[src/rtl/imm_gen_pipe.sv]
// imm_gen_pipe: registered RV32IM/RV64 immediate generator for the decode
// stage. The immediate is decoded combinationally from INST/IMM_SEL and
// carried to the ID/EX boundary through an output register backed by a
// single-entry skid register (valid/ready, strictly FIFO).
//
// Ports:
//   CLK, RESET_N     clock, asynchronous active-low reset
//   FLUSH            synchronous kill of all held entries
//   IN_VALID/READY   input handshake (IN_READY = !skid_valid)
//   INST, IMM_SEL    raw instruction, immediate select ([3] = unsigned)
//   IN_TAG           side-band tag travelling with the entry
//   OUT_VALID/READY  output handshake
//   IMM_EXT          extended immediate (XLEN bits)
//   OUT_TAG          tag of the output entry
//   OUT_SEL_ILLEGAL  output entry used the unsupported select 7
module imm_gen_pipe #(
    parameter int unsigned XLEN  = 32,
    parameter int unsigned TAG_W = 8
) (
    input  logic             CLK,
    input  logic             RESET_N,
    input  logic             FLUSH,
    input  logic             IN_VALID,
    output logic             IN_READY,
    input  logic [31:0]      INST,
    input  logic [3:0]       IMM_SEL,
    input  logic [TAG_W-1:0] IN_TAG,
    output logic             OUT_VALID,
    input  logic             OUT_READY,
    output logic [XLEN-1:0]  IMM_EXT,
    output logic [TAG_W-1:0] OUT_TAG,
    output logic             OUT_SEL_ILLEGAL
);

    // State encoding is {skid_valid, out_valid}; 2'b10 is unreachable.
    localparam logic [1:0] S_EMPTY = 2'b00;
    localparam logic [1:0] S_ONE   = 2'b01;
    localparam logic [1:0] S_FULL  = 2'b11;

    logic [1:0]       state_q, state_d;
    logic [XLEN-1:0]  out_imm_q, out_imm_d;
    logic [TAG_W-1:0] out_tag_q, out_tag_d;
    logic             out_ill_q, out_ill_d;
    logic [XLEN-1:0]  skid_imm_q, skid_imm_d;
    logic [TAG_W-1:0] skid_tag_q, skid_tag_d;
    logic             skid_ill_q, skid_ill_d;

    logic [XLEN-1:0]  imm_c;
    logic             ill_c;
    logic [5:0]       shamt_c;
    logic             accept_c;
    logic             drain_c;
    logic             unused_inst_c;

    // Opcode bits never contribute to an immediate.
    assign unused_inst_c = ^INST[6:0];

    // RV64 shift amounts use one more instruction bit than RV32.
    assign shamt_c = (XLEN == 64) ? INST[25:20] : {1'b0, INST[24:20]};

    // Immediate decode.
    always_comb begin
        imm_c = '0;
        ill_c = 1'b0;
        case (IMM_SEL[2:0])
            3'd0: imm_c = XLEN'($signed({INST[31:12], 12'b0}));
            3'd1: begin
                if (IMM_SEL[3]) begin
                    imm_c = XLEN'({INST[31:12], 1'b0});
                end else begin
                    imm_c = XLEN'($signed({INST[31], INST[19:12], INST[20],
                                           INST[30:21], 1'b0}));
                end
            end
            3'd2: begin
                if (IMM_SEL[3]) begin
                    imm_c = XLEN'(INST[31:20]);
                end else begin
                    imm_c = XLEN'($signed(INST[31:20]));
                end
            end
            3'd3: imm_c = XLEN'($signed({INST[31], INST[7], INST[30:25],
                                         INST[11:8], 1'b0}));
            3'd4: begin
                if (IMM_SEL[3]) begin
                    imm_c = XLEN'({INST[31:25], INST[11:7]});
                end else begin
                    imm_c = XLEN'($signed({INST[31:25], INST[11:7]}));
                end
            end
            3'd5: imm_c = XLEN'(shamt_c);
            3'd6: imm_c = XLEN'(INST[19:15]);
            default: begin
                imm_c = '0;
                ill_c = 1'b1;
            end
        endcase
    end

    assign accept_c = IN_VALID && !state_q[1];
    assign drain_c  = state_q[0] && OUT_READY;

    // Next-state and datapath steering for the output/skid pair.
    always_comb begin
        state_d    = state_q;
        out_imm_d  = out_imm_q;
        out_tag_d  = out_tag_q;
        out_ill_d  = out_ill_q;
        skid_imm_d = skid_imm_q;
        skid_tag_d = skid_tag_q;
        skid_ill_d = skid_ill_q;
        if (FLUSH) begin
            state_d = S_EMPTY;
        end else begin
            case (state_q)
                S_EMPTY: begin
                    if (accept_c) begin
                        out_imm_d = imm_c;
                        out_tag_d = IN_TAG;
                        out_ill_d = ill_c;
                        state_d   = S_ONE;
                    end
                end
                S_ONE: begin
                    if (accept_c && drain_c) begin
                        out_imm_d = imm_c;
                        out_tag_d = IN_TAG;
                        out_ill_d = ill_c;
                    end else if (accept_c) begin
                        skid_imm_d = imm_c;
                        skid_tag_d = IN_TAG;
                        skid_ill_d = ill_c;
                        state_d    = S_FULL;
                    end else if (drain_c) begin
                        state_d = S_EMPTY;
                    end
                end
                S_FULL: begin
                    if (drain_c) begin
                        out_imm_d = skid_imm_q;
                        out_tag_d = skid_tag_q;
                        out_ill_d = skid_ill_q;
                        state_d   = S_ONE;
                    end
                end
                default: state_d = S_EMPTY;
            endcase
        end
    end

    // State and payload registers.
    always_ff @(posedge CLK or negedge RESET_N) begin
        if (!RESET_N) begin
            state_q    <= S_EMPTY;
            out_imm_q  <= '0;
            out_tag_q  <= '0;
            out_ill_q  <= 1'b0;
            skid_imm_q <= '0;
            skid_tag_q <= '0;
            skid_ill_q <= 1'b0;
        end else begin
            state_q    <= state_d;
            out_imm_q  <= out_imm_d;
            out_tag_q  <= out_tag_d;
            out_ill_q  <= out_ill_d;
            skid_imm_q <= skid_imm_d;
            skid_tag_q <= skid_tag_d;
            skid_ill_q <= skid_ill_d;
        end
    end

    assign IN_READY        = !state_q[1];
    assign OUT_VALID       = state_q[0];
    assign IMM_EXT         = out_imm_q;
    assign OUT_TAG         = out_tag_q;
    assign OUT_SEL_ILLEGAL = out_ill_q;

endmodule

[config.mk]
export PLATFORM = asap7
export DESIGN_NAME = imm_gen_pipe
export DESIGN_NICKNAME = d
export VERILOG_FILES = /design/src/rtl/imm_gen_pipe.sv
export SDC_FILE = /design/constraint.sdc
export NUM_CORES = 1
export LEC_CHECK = 0
export BUFFER_PORTS_ARGS = -buffer_cell BUFx4_ASAP7_75t_R
export CORE_AREA = 1 1 17.9 18.1
export CORNER = WC
export DETAILED_ROUTE_END_ITERATION = 6
export DIE_AREA = 0 0 18.9 19.1
export GPL_ROUTABILITY_DRIVEN = 0
export PLACE_DENSITY = 0.44
export SETUP_SLACK_MARGIN = 15.0
export SLEW_MARGIN = 25
export SYNTH_ARGS = -nofsm -noshare
export SYNTH_HDL_FRONTEND = slang
export SYNTH_SLANG_ARGS = --single-unit
[constraint.sdc]
# times in ps, capacitances in fF
create_clock -name CLK -period 610 [get_ports CLK]
set_clock_uncertainty 20 [all_clocks]
set_input_delay 122 -clock CLK [delete_from_list [all_inputs] [get_ports CLK]]
set_output_delay 122 -clock CLK [all_outputs]
set_load 10 [all_outputs]
==> flow_summary.toml, run 1 <==
[timing]
fin_tns_setup_ps = 0
worst_slack_ps = 88.3
rsz0062_at_grt = "no"
finalCritPeriodShare_pct = 85.5
finalSetupViolations = 0
fin_crit_ps = 522
slew_violations = 0
finalHoldViolations = 0
finalHoldWorstSlack_ps = 17.9
worst_pin_slew_ps = 177
slew_headroom_pct = 44.8
clock.fmax_mhz = 1920

[clock_network]
clock_latency_ps = 98
ctsRootBufferMaster = "BUFx4"
postCtsSetupBuffers = 0
clockBufferDepth = 2
cts_tree = "built"
cts_num_sinks = 84
cts-htree-levels = 3
numCtsBuffers = 9
clkTransAtPathRegs_ps = 44

[worst_setup_path]
cp-end-kind = "flip-flop"
required_ps = 682
worst_r2r_endpoint = "IMM_EXT[23]$_DFFE_PN0P_"
crit_fanout = 15
worst-r2r-setup-slack_ps = 88
reg2regPathDepth = 6
critical_path_class = "reg2reg"
worstPathArrival_ps = 594
rr_startpoint = "state_q[1]$_DFFE_PN0P_"
cp-start-kind = "flip-flop"

[logic_synthesis]
ys_ff_latch = 84
synthTopCellsByCount = "DFFASRHQNx1 (84), AO21x1 (61), INVx1 (45), AND2x2 (40), NAND2x1 (37)"
synth-seq-area-share_pct = 43.9
synthCells = 498
synth_most_common_cell = "DFFASRHQNx1"
syn-cell-area_um2 = 72.6
syn_avg_cell_area_um2 = 0.146
yosysTopAreaCell = "DFFASRHQNx1"
synthDistinctLibCells = 30
synthArstFlopShare_pct = 100
ys.flop_type = "DFFASRHQNx1"
synth_area_leaders = "DFFASRHQNx1 (44%), AOI221x1 (7.9%), AO21x1 (7.4%)"
synth_top_area_share_pct = 43.9
ys_warn_count = 1

[final_layout]
synthToLayoutAreaGrowth_pct = 22.0
drive_gt1_share_pct = 33.3
final_cell_area_um2 = 88.5
fin_nets = 699
diodes = 0
finish.utilization_pct = 30.9
n_fill_cell = 1355
stdcell_count = 781

[pwr]
ir_drop_uv = 1000
powerDensity_mw_per_mm2 = 4650
power.total_uw = 411
p_leak_nw = 832

[floorplanning]
io_pins = 92
die_w_um = 18.9
start_util_pct = 25.3
core_um2 = 287
row_count = 63
die_h_um = 19.1
dieArea_um2 = 361

[drt]
post_drt_wl_per_cell_um = 2.28
drtIter0Drc = 137
drt-total-wl_um = 1780
vias_per_cell = 6.89
wl_m4_um = 112
dr.pass1.iters = 4
antenna_left = 0
vias = 5378
dr_wl_m3_um = 850
remaining_drc_errors = 0
m2_length_um = 739

[placement]
hpwl_um = 1270
placed_cells = 762
pre_cts_slack_ps = 89.0
port_buffers = 84
placed_cell_area_um2 = 86.1

[worst_hold_path]
hp-class = "in2async"

[global_routing]
grt_pass1_vias = 5040
grt_overflow = 0
grt_max_degree = 58
grt_usage_pct = 6.02
grt_pass1_wl_um = 2740

[flow_run]
cap_violations = 0

[outcome]
status = "finished, final reports clean"
==> layout make-up <==
cell class                 count  area, µm²  share of cell area, %
tie                           84       3.67                   4.15
sequential                    84       31.8                   36.0
inverter                      49       2.22                   2.50
timing repair buffer         100       10.5                   11.8
clock buffer                  10       1.12                   1.27
multi-input combinational    322       34.9                   39.5
clock inverter                 6      0.569                  0.642
tap                          126       3.67                   4.15
==> worst max-delay path: stages, from the launching register on <==
cell and delay, ps:
DFFASRHQNx1 137, AND2x2 53, AOI21x1 26, NOR3x1 63, BUFx2 86, OA211x2 82
AO21x2 39
==> cell usage in the layout (no fill, tap or decap) <==
| cell type | Yosys | layout |
|---|---|---|
| BUFx3 | 8 | 3 |
| OA211x2 | 20 | 20 |
| NOR2x1 | 13 | 13 |
| INVx4 | 0 | 1 |
| BUFx2 | 29 | 7 |
| BUFx5 | 0 | 3 |
| AO21x2 | 10 | 10 |
| AOI221x1 | 28 | 28 |
| AO32x1 | 7 | 7 |
| OR3x1 | 2 | 2 |
| BUFx10 | 0 | 1 |
| DFFASRHQNx1 | 84 | 84 |
| BUFx16f | 0 | 2 |
| INVx6 | 0 | 2 |
| AO221x1 | 1 | 1 |
| OAI22x1 | 6 | 6 |
| INVx5 | 0 | 1 |
| OA31x2 | 1 | 1 |
| INVx3 | 1 | 3 |
| AOI211x1 | 6 | 6 |
| XOR2x2 | 1 | 1 |
| NAND2x1 | 37 | 37 |
| BUFx6f | 5 | 1 |
| AOI21x1 | 28 | 28 |
| INVx2 | 3 | 3 |
| AND2x2 | 40 | 40 |
| NOR2x2 | 1 | 1 |
| INVx1 | 45 | 45 |
| AND4x1 | 9 | 9 |
| OR2x2 | 3 | 3 |
| OA21x2 | 22 | 22 |
| NOR3x1 | 1 | 1 |
| TIEHIx1 | 1 | 84 |
| BUFx4 | 0 | 93 |
| AO22x1 | 1 | 1 |
| AO21x1 | 61 | 61 |
| AND3x1 | 24 | 24 |
==> kinds of logic after synthesis <==
logic type,share of synthesized area (%)
DFF,43.9
xor gates and xnor gates,0.221
buffers and inverters,7.93
and+or+nand+nor,16.0
other,0.0603
AOI/OAI and AO/OA,31.9
==> power by group <==
group	internal (mW)	leakage (nW)	switching, mW	total [mW]
Combinational	0.0655	595	0.0943	0.160
Sequential	0.152	209	0.0186	0.171
Clock	0.0308	28.6	0.0490	0.0799
Total	0.249	832	0.162	0.411
==> sequential cells by signal, indices dropped and copies added (netlist names) <==
name,cells
OUT_TAG,8
skid_ill_q,1
skid_tag_q,8
IMM_EXT,32
state_q,2
skid_imm_q,32
OUT_SEL_ILLEGAL,1
==> layer usage <==
metal | part of all wire, % | global-route usage, %
M7 | 0 | 0
M6 | 0 | 0
M5 | 4.3 | 2.34
M4 | 6.3 | 1.63
M3 | 48 | 11.6
M2 | 42 | 13.9
==> worst max path at each step <==
stage | slack, ps | from | endpoint
after floorplan | 116 | state_q[1]$_DFFE_PN0P_ | IMM_EXT[6]$_DFFE_PN0P_
after global placement | 89 | IN_VALID | IMM_EXT[30]$_DFFE_PN0P_
after detailed placement | 89 | IN_VALID | IMM_EXT[30]$_DFFE_PN0P_
after CTS | 87 | state_q[1]$_DFFE_PN0P_ | IMM_EXT[30]$_DFFE_PN0P_
after global routing | 69 | state_q[1]$_DFFE_PN0P_ | IMM_EXT[30]$_DFFE_PN0P_
final | 88 | state_q[1]$_DFFE_PN0P_ | IMM_EXT[23]$_DFFE_PN0P_
==> what timing repair did <==
action / 4_1_cts / 5_1_grt
gates resized for setup: 0 / 0
hold buffers: 0 / 1
hold endpoints to repair: 0 / 5
(Power assumes the default switching activity.)
==> run 2: changes to the inputs <==
- clock period: 610 -> 630 ps (I/O delays scaled with it)
==> run 2 against run 1 <==
Critical path depth stayed put. Sequential share of layout area is 0.26 points higher. Power is 2.4% lower. Flip-flop and latch count stayed put. Design area is 0.72% lower. Worst setup slack better by 45 ps. Clock power is 2% higher. Via count is 2.6% lower. Hold slack better by 7.9 ps. Largest power group unchanged.
==> flow_summary.toml, run 2 (synthesized netlist as in run 1, its figures left out) <==
[pwr]
power.total_uw = 401
p_leak_nw = 818
powerDensity_mw_per_mm2 = 4570
ir_drop_uv = 1160

[placement]
port_buffers = 84
pre_cts_slack_ps = 90.1
hpwl_um = 1300

[clock_network]
cts_tree = "built"
numCtsBuffers = 9
cts-htree-levels = 3
cts_hold_buf = 0
cts_resized = 0
postCtsSetupBuffers = 0
ctsRootBufferMaster = "BUFx4"
clock_latency_ps = 95
clockBufferDepth = 2
clkTransAtPathRegs_ps = 41
cts_num_sinks = 84

[worst_setup_path]
reg2regPathDepth = 6
required_ps = 703
critical_path_class = "reg2reg"
cp-start-kind = "flip-flop"
cp-end-kind = "flip-flop"
worstPathArrival_ps = 570
crit_fanout = 12

[global_routing]
grt_pass1_wl_um = 2730
grt_pass1_vias = 4876
grt_max_degree = 49
grt_usage_pct = 6.07
grt_overflow = 0

[timing]
worst_slack_ps = 133
fin_crit_ps = 497
rsz0062_at_grt = "no"
fin_tns_setup_ps = 0
slew_violations = 0
clock.fmax_mhz = 2010
slew_headroom_pct = 30.2
finalHoldViolations = 0
finalSetupViolations = 0
finalCritPeriodShare_pct = 78.8
worst_pin_slew_ps = 223

[final_layout]
drive_gt1_share_pct = 32.9
finish.utilization_pct = 30.7
final_cell_mix = "BUFx4 (93), DFFASRHQNx1 (84), TIEHIx1 (84)"
fin_nets = 695
n_fill_cell = 1364
layout_commonest_cell = "BUFx4"
diodes = 0
synthToLayoutAreaGrowth_pct = 21.1

[outcome]
status = "finished, final reports clean"

[drt]
post_drt_wl_per_cell_um = 2.30
remaining_drc_errors = 0
antenna_left = 0
drtIter0Drc = 132
dr.pass1.iters = 4
vias = 5240
vias_per_cell = 6.74
drt-total-wl_um = 1780

[floorplanning]
start_util_pct = 25.3
core_um2 = 287
die_w_um = 18.9
die_h_um = 19.1
dieArea_um2 = 361
row_count = 63
io_pins = 92

[flow_run]
cap_violations = 0

[worst_hold_path]
hp-class = "in2reg"
hold_path_depth = 2
[run 2: cell count changes in the layout (fill, tap and decap cells not counted), sizes merged]
cell	change
INV	-1
BUF	-3
[run 2: stage by stage]
stage,instances,hold WS [ps],instance area [µm²]
5_1_grt,777,15.1,87.9
4_1_cts,777,20.2,87.9
3_3_place_gp,761,63.8,86.1
3_5_place_dp,761,63.5,86.1
6_report,777,25.7,87.9
2_1_floorplan,581,59.6,76.2
[run 2: path summary, 6_finish.rpt]
kind | startpoint | to | slack (ps)
setup / recovery | state_q[1]$_DFFE_PN0P_ | IMM_EXT[28]$_DFFE_PN0P_ | 133
hold / removal | FLUSH | state_q[0]$_DFFE_PN0P_ | 26
setup reg to reg | state_q[1]$_DFFE_PN0P_ | IMM_EXT[28]$_DFFE_PN0P_ | 133
hold reg to reg | IMM_EXT[6]$_DFFE_PN0P_ | IMM_EXT[6]$_DFFE_PN0P_ | 62
max in group asynchronous | RESET_N | skid_tag_q[6]$_DFFE_PN0P_ | 406
min in group asynchronous | RESET_N | skid_tag_q[2]$_DFFE_PN0P_ | 27
[run 2: layout make-up]
cell class / count / area (µm²) / area share (%)
clock buffers: 11 / 1.33 / 1.51
clock inverters: 5 / 0.510 / 0.581
inverters: 49 / 2.22 / 2.52
multi-input cells: 322 / 34.9 / 39.8
flip-flops and latches: 84 / 31.8 / 36.2
well taps: 126 / 3.67 / 4.18
tie cells: 84 / 3.67 / 4.18
repair buffers: 96 / 9.70 / 11.0
[run 2: critical path: stages, from the launching register on]
cell	delay (ps)
DFFASRHQNx1	134
AND2x2	52
AOI21x1	26
NOR3x1	63
BUFx2	79
OA211x2	74
AO21x2	39
[run 2: power by group]
part	total [mW]	switching [mW]	internal (mW)
clock network	0.0812	0.0465	0.0347
logic	0.154	0.0912	0.0625
registers	0.166	0.0183	0.147
[run 2: routing by layer]
metal	GRT usage, %	up-vias	wire length (µm)
M2	13.8	2986	734
M4	1.96	62	120
M5	2.08	2	73
M1	-	1959	-
M6	0	0	0
M3	11.8	231	855
M7	0	-	0
==> run 3: changes to the inputs <==
- PLACE_DENSITY: 0.44 -> 0.46
- clock period: 630 -> 440 ps (I/O delays scaled with it)
==> run 3 against run 2 <==
Flip-flop and latch count stayed put. Non-clock buffer count grew 35. Combinational power rose by 51%. Worst setup slack got worse by 110 ps. First-iteration DRC count shrank 12%. Clock-buffer cell count unchanged. Global-route usage up 0.23 points. Cell count up 4.5%. Core utilization up 1.6 points. Via count increased by 4.1%. Critical path depth up 1. Largest cell class unchanged.
==> flow_summary.toml, run 3 (synthesized netlist as in run 1, its figures left out) <==
[timing]
finalSetupViolations = 0
clock.fmax_mhz = 2400
slew_headroom_pct = 49.9
finalCritPeriodShare_pct = 94.8
worst_pin_slew_ps = 160
rsz0062_at_grt = "yes"
fin_crit_ps = 417
worst_slack_ps = 22.9
slew_violations = 0
finalHoldWorstSlack_ps = 10.2
finalHoldViolations = 0

[floorplanning]
row_count = 63
start_util_pct = 25.3
dieArea_um2 = 361
die_w_um = 18.9
core_um2 = 287
io_pins = 92
die_h_um = 19.1

[worst_setup_path]
cp-end-kind = "flip-flop"
required_ps = 512
crit_fanout = 20
critical_path_class = "reg2reg"
cp-start-kind = "flip-flop"
reg2regPathDepth = 7
worstPathArrival_ps = 490

[final_layout]
final_cell_mix = "BUFx4 (92), DFFASRHQNx1 (84), TIEHIx1 (84)"
fin_nets = 730
drive_gt1_share_pct = 37.9
stdcell_count = 812
final_cell_area_um2 = 92.3
synthToLayoutAreaGrowth_pct = 27.2
diodes = 0
layout_commonest_cell = "BUFx4"
finish.utilization_pct = 32.2

[drt]
drtIter0Drc = 116
dr_wl_m3_um = 889
wl_m4_um = 104
vias_per_cell = 6.72
antenna_left = 0
vias = 5455
remaining_drc_errors = 0
drt-total-wl_um = 1840
m2_length_um = 742
post_drt_wl_per_cell_um = 2.27
dr.pass1.iters = 4

[clock_network]
ctsRootBufferMaster = "BUFx4"
clock_latency_ps = 98
cts_tree = "built"
cts-htree-levels = 3
numCtsBuffers = 9
clkTransAtPathRegs_ps = 40
clockBufferDepth = 2
cts_num_sinks = 84

[pwr]
ir_drop_uv = 1540
pwr-share-clk_pct = 18.2
comb_power_share_pct = 40.0
powerDensity_mw_per_mm2 = 6270
p_int_uw = 352
pwr-share-seq_pct = 41.7
switching_share_pct = 39.1
p_switching_uw = 226
p_leak_nw = 916

[worst_hold_path]
hold_path_depth = 2
hp-class = "in2reg"

[placement]
placed_cells = 787
pre_cts_slack_ps = -13.9
port_buffers = 84
hpwl_um = 1370
placed_cell_area_um2 = 89.9

[global_routing]
grt_usage_pct = 6.30
grt_pass1_wl_um = 2820
grt_overflow = 0
grt_pass1_vias = 5176
grt_max_degree = 40

[outcome]
status = "finished, final reports clean"

[flow_run]
cap_violations = 0
[run 3: cell count changes in the layout (fill, tap and decap cells not counted), moves of 7 or more]
cell / previous run / this run
BUFx2: 7 / 26
BUFx6f: 3 / 14
NAND2x1: 37 / 27
NAND2x2: 0 / 10
AND2x2: 40 / 32
AND2x4: 0 / 7
[run 3: critical path, stage by stage (launching register included)]
cell	delay, ps
DFFASRHQNx1	99
BUFx3	40
AND2x2	33
AOI21x1	27
NOR3x1	38
BUFx6f	47
OA211x2	62
AO21x2	40
[run 3: power by group through the flow]
| stage | clock (mW) | combinational [mW] | sequential (mW) |
|---|---|---|---|
| detailed placement | 0 | 0.232 | 0.246 |
| CTS | 0.109 | 0.233 | 0.241 |
| floorplan | 0 | 0.176 | 0.242 |
| global placement | 0 | 0.230 | 0.245 |
| global route | 0.115 | 0.242 | 0.244 |
| finish | 0.106 | 0.232 | 0.241 |
[run 3: what timing repair did]
item	4_1_cts	5_1_grt
hold buffers	2	6
endpoints found under the hold margin	37	6
resized for setup	0	6
setup endpoints to repair	1	24
setup buffers	1	0
pin swaps	0	0
[run 3: metrics by stage]
stage / power [mW] / TNS [ps]
after CTS: 0.583 / 0
after global placement: 0.475 / -61.1
after detailed placement: 0.477 / -100
after floorplan: 0.417 / -1709
final: 0.579 / 0
after global routing: 0.601 / 0
[run 3: path summary, 6_finish.rpt]
kind | endpoint | slack (ps) | from
worst min register to register | IMM_EXT[7]$_DFFE_PN0P_ | 62 | IMM_EXT[7]$_DFFE_PN0P_
worst min-delay path | skid_tag_q[4]$_DFFE_PN0P_ | 10 | IN_TAG[4]
min in group asynchronous | IMM_EXT[26]$_DFFE_PN0P_ | 13 | RESET_N
max in group asynchronous | IMM_EXT[4]$_DFFE_PN0P_ | 256 | RESET_N
worst max register to register | IMM_EXT[23]$_DFFE_PN0P_ | 23 | state_q[1]$_DFFE_PN0P_
worst max-delay path | IMM_EXT[23]$_DFFE_PN0P_ | 23 | state_q[1]$_DFFE_PN0P_
[run 3: layer usage]
layer	vias to the layer above	GRT usage [%]
M6	0	0
M2	3090	13.9
M5	2	2.96
M7	-	0
M3	262	12.5
M4	72	1.52
M1	2029	-
[run 3: final cells by class]
type,instances,area [µm²]
Fill cell,1376,194
Multi-Input combinational cell,322,36.1
Inverter,49,2.22
Tie cell,84,3.67
Clock inverter,5,0.437
Clock buffer,11,1.17
Sequential cell,84,31.8
Timing Repair Buffer,131,13.2
Tap cell,126,3.67
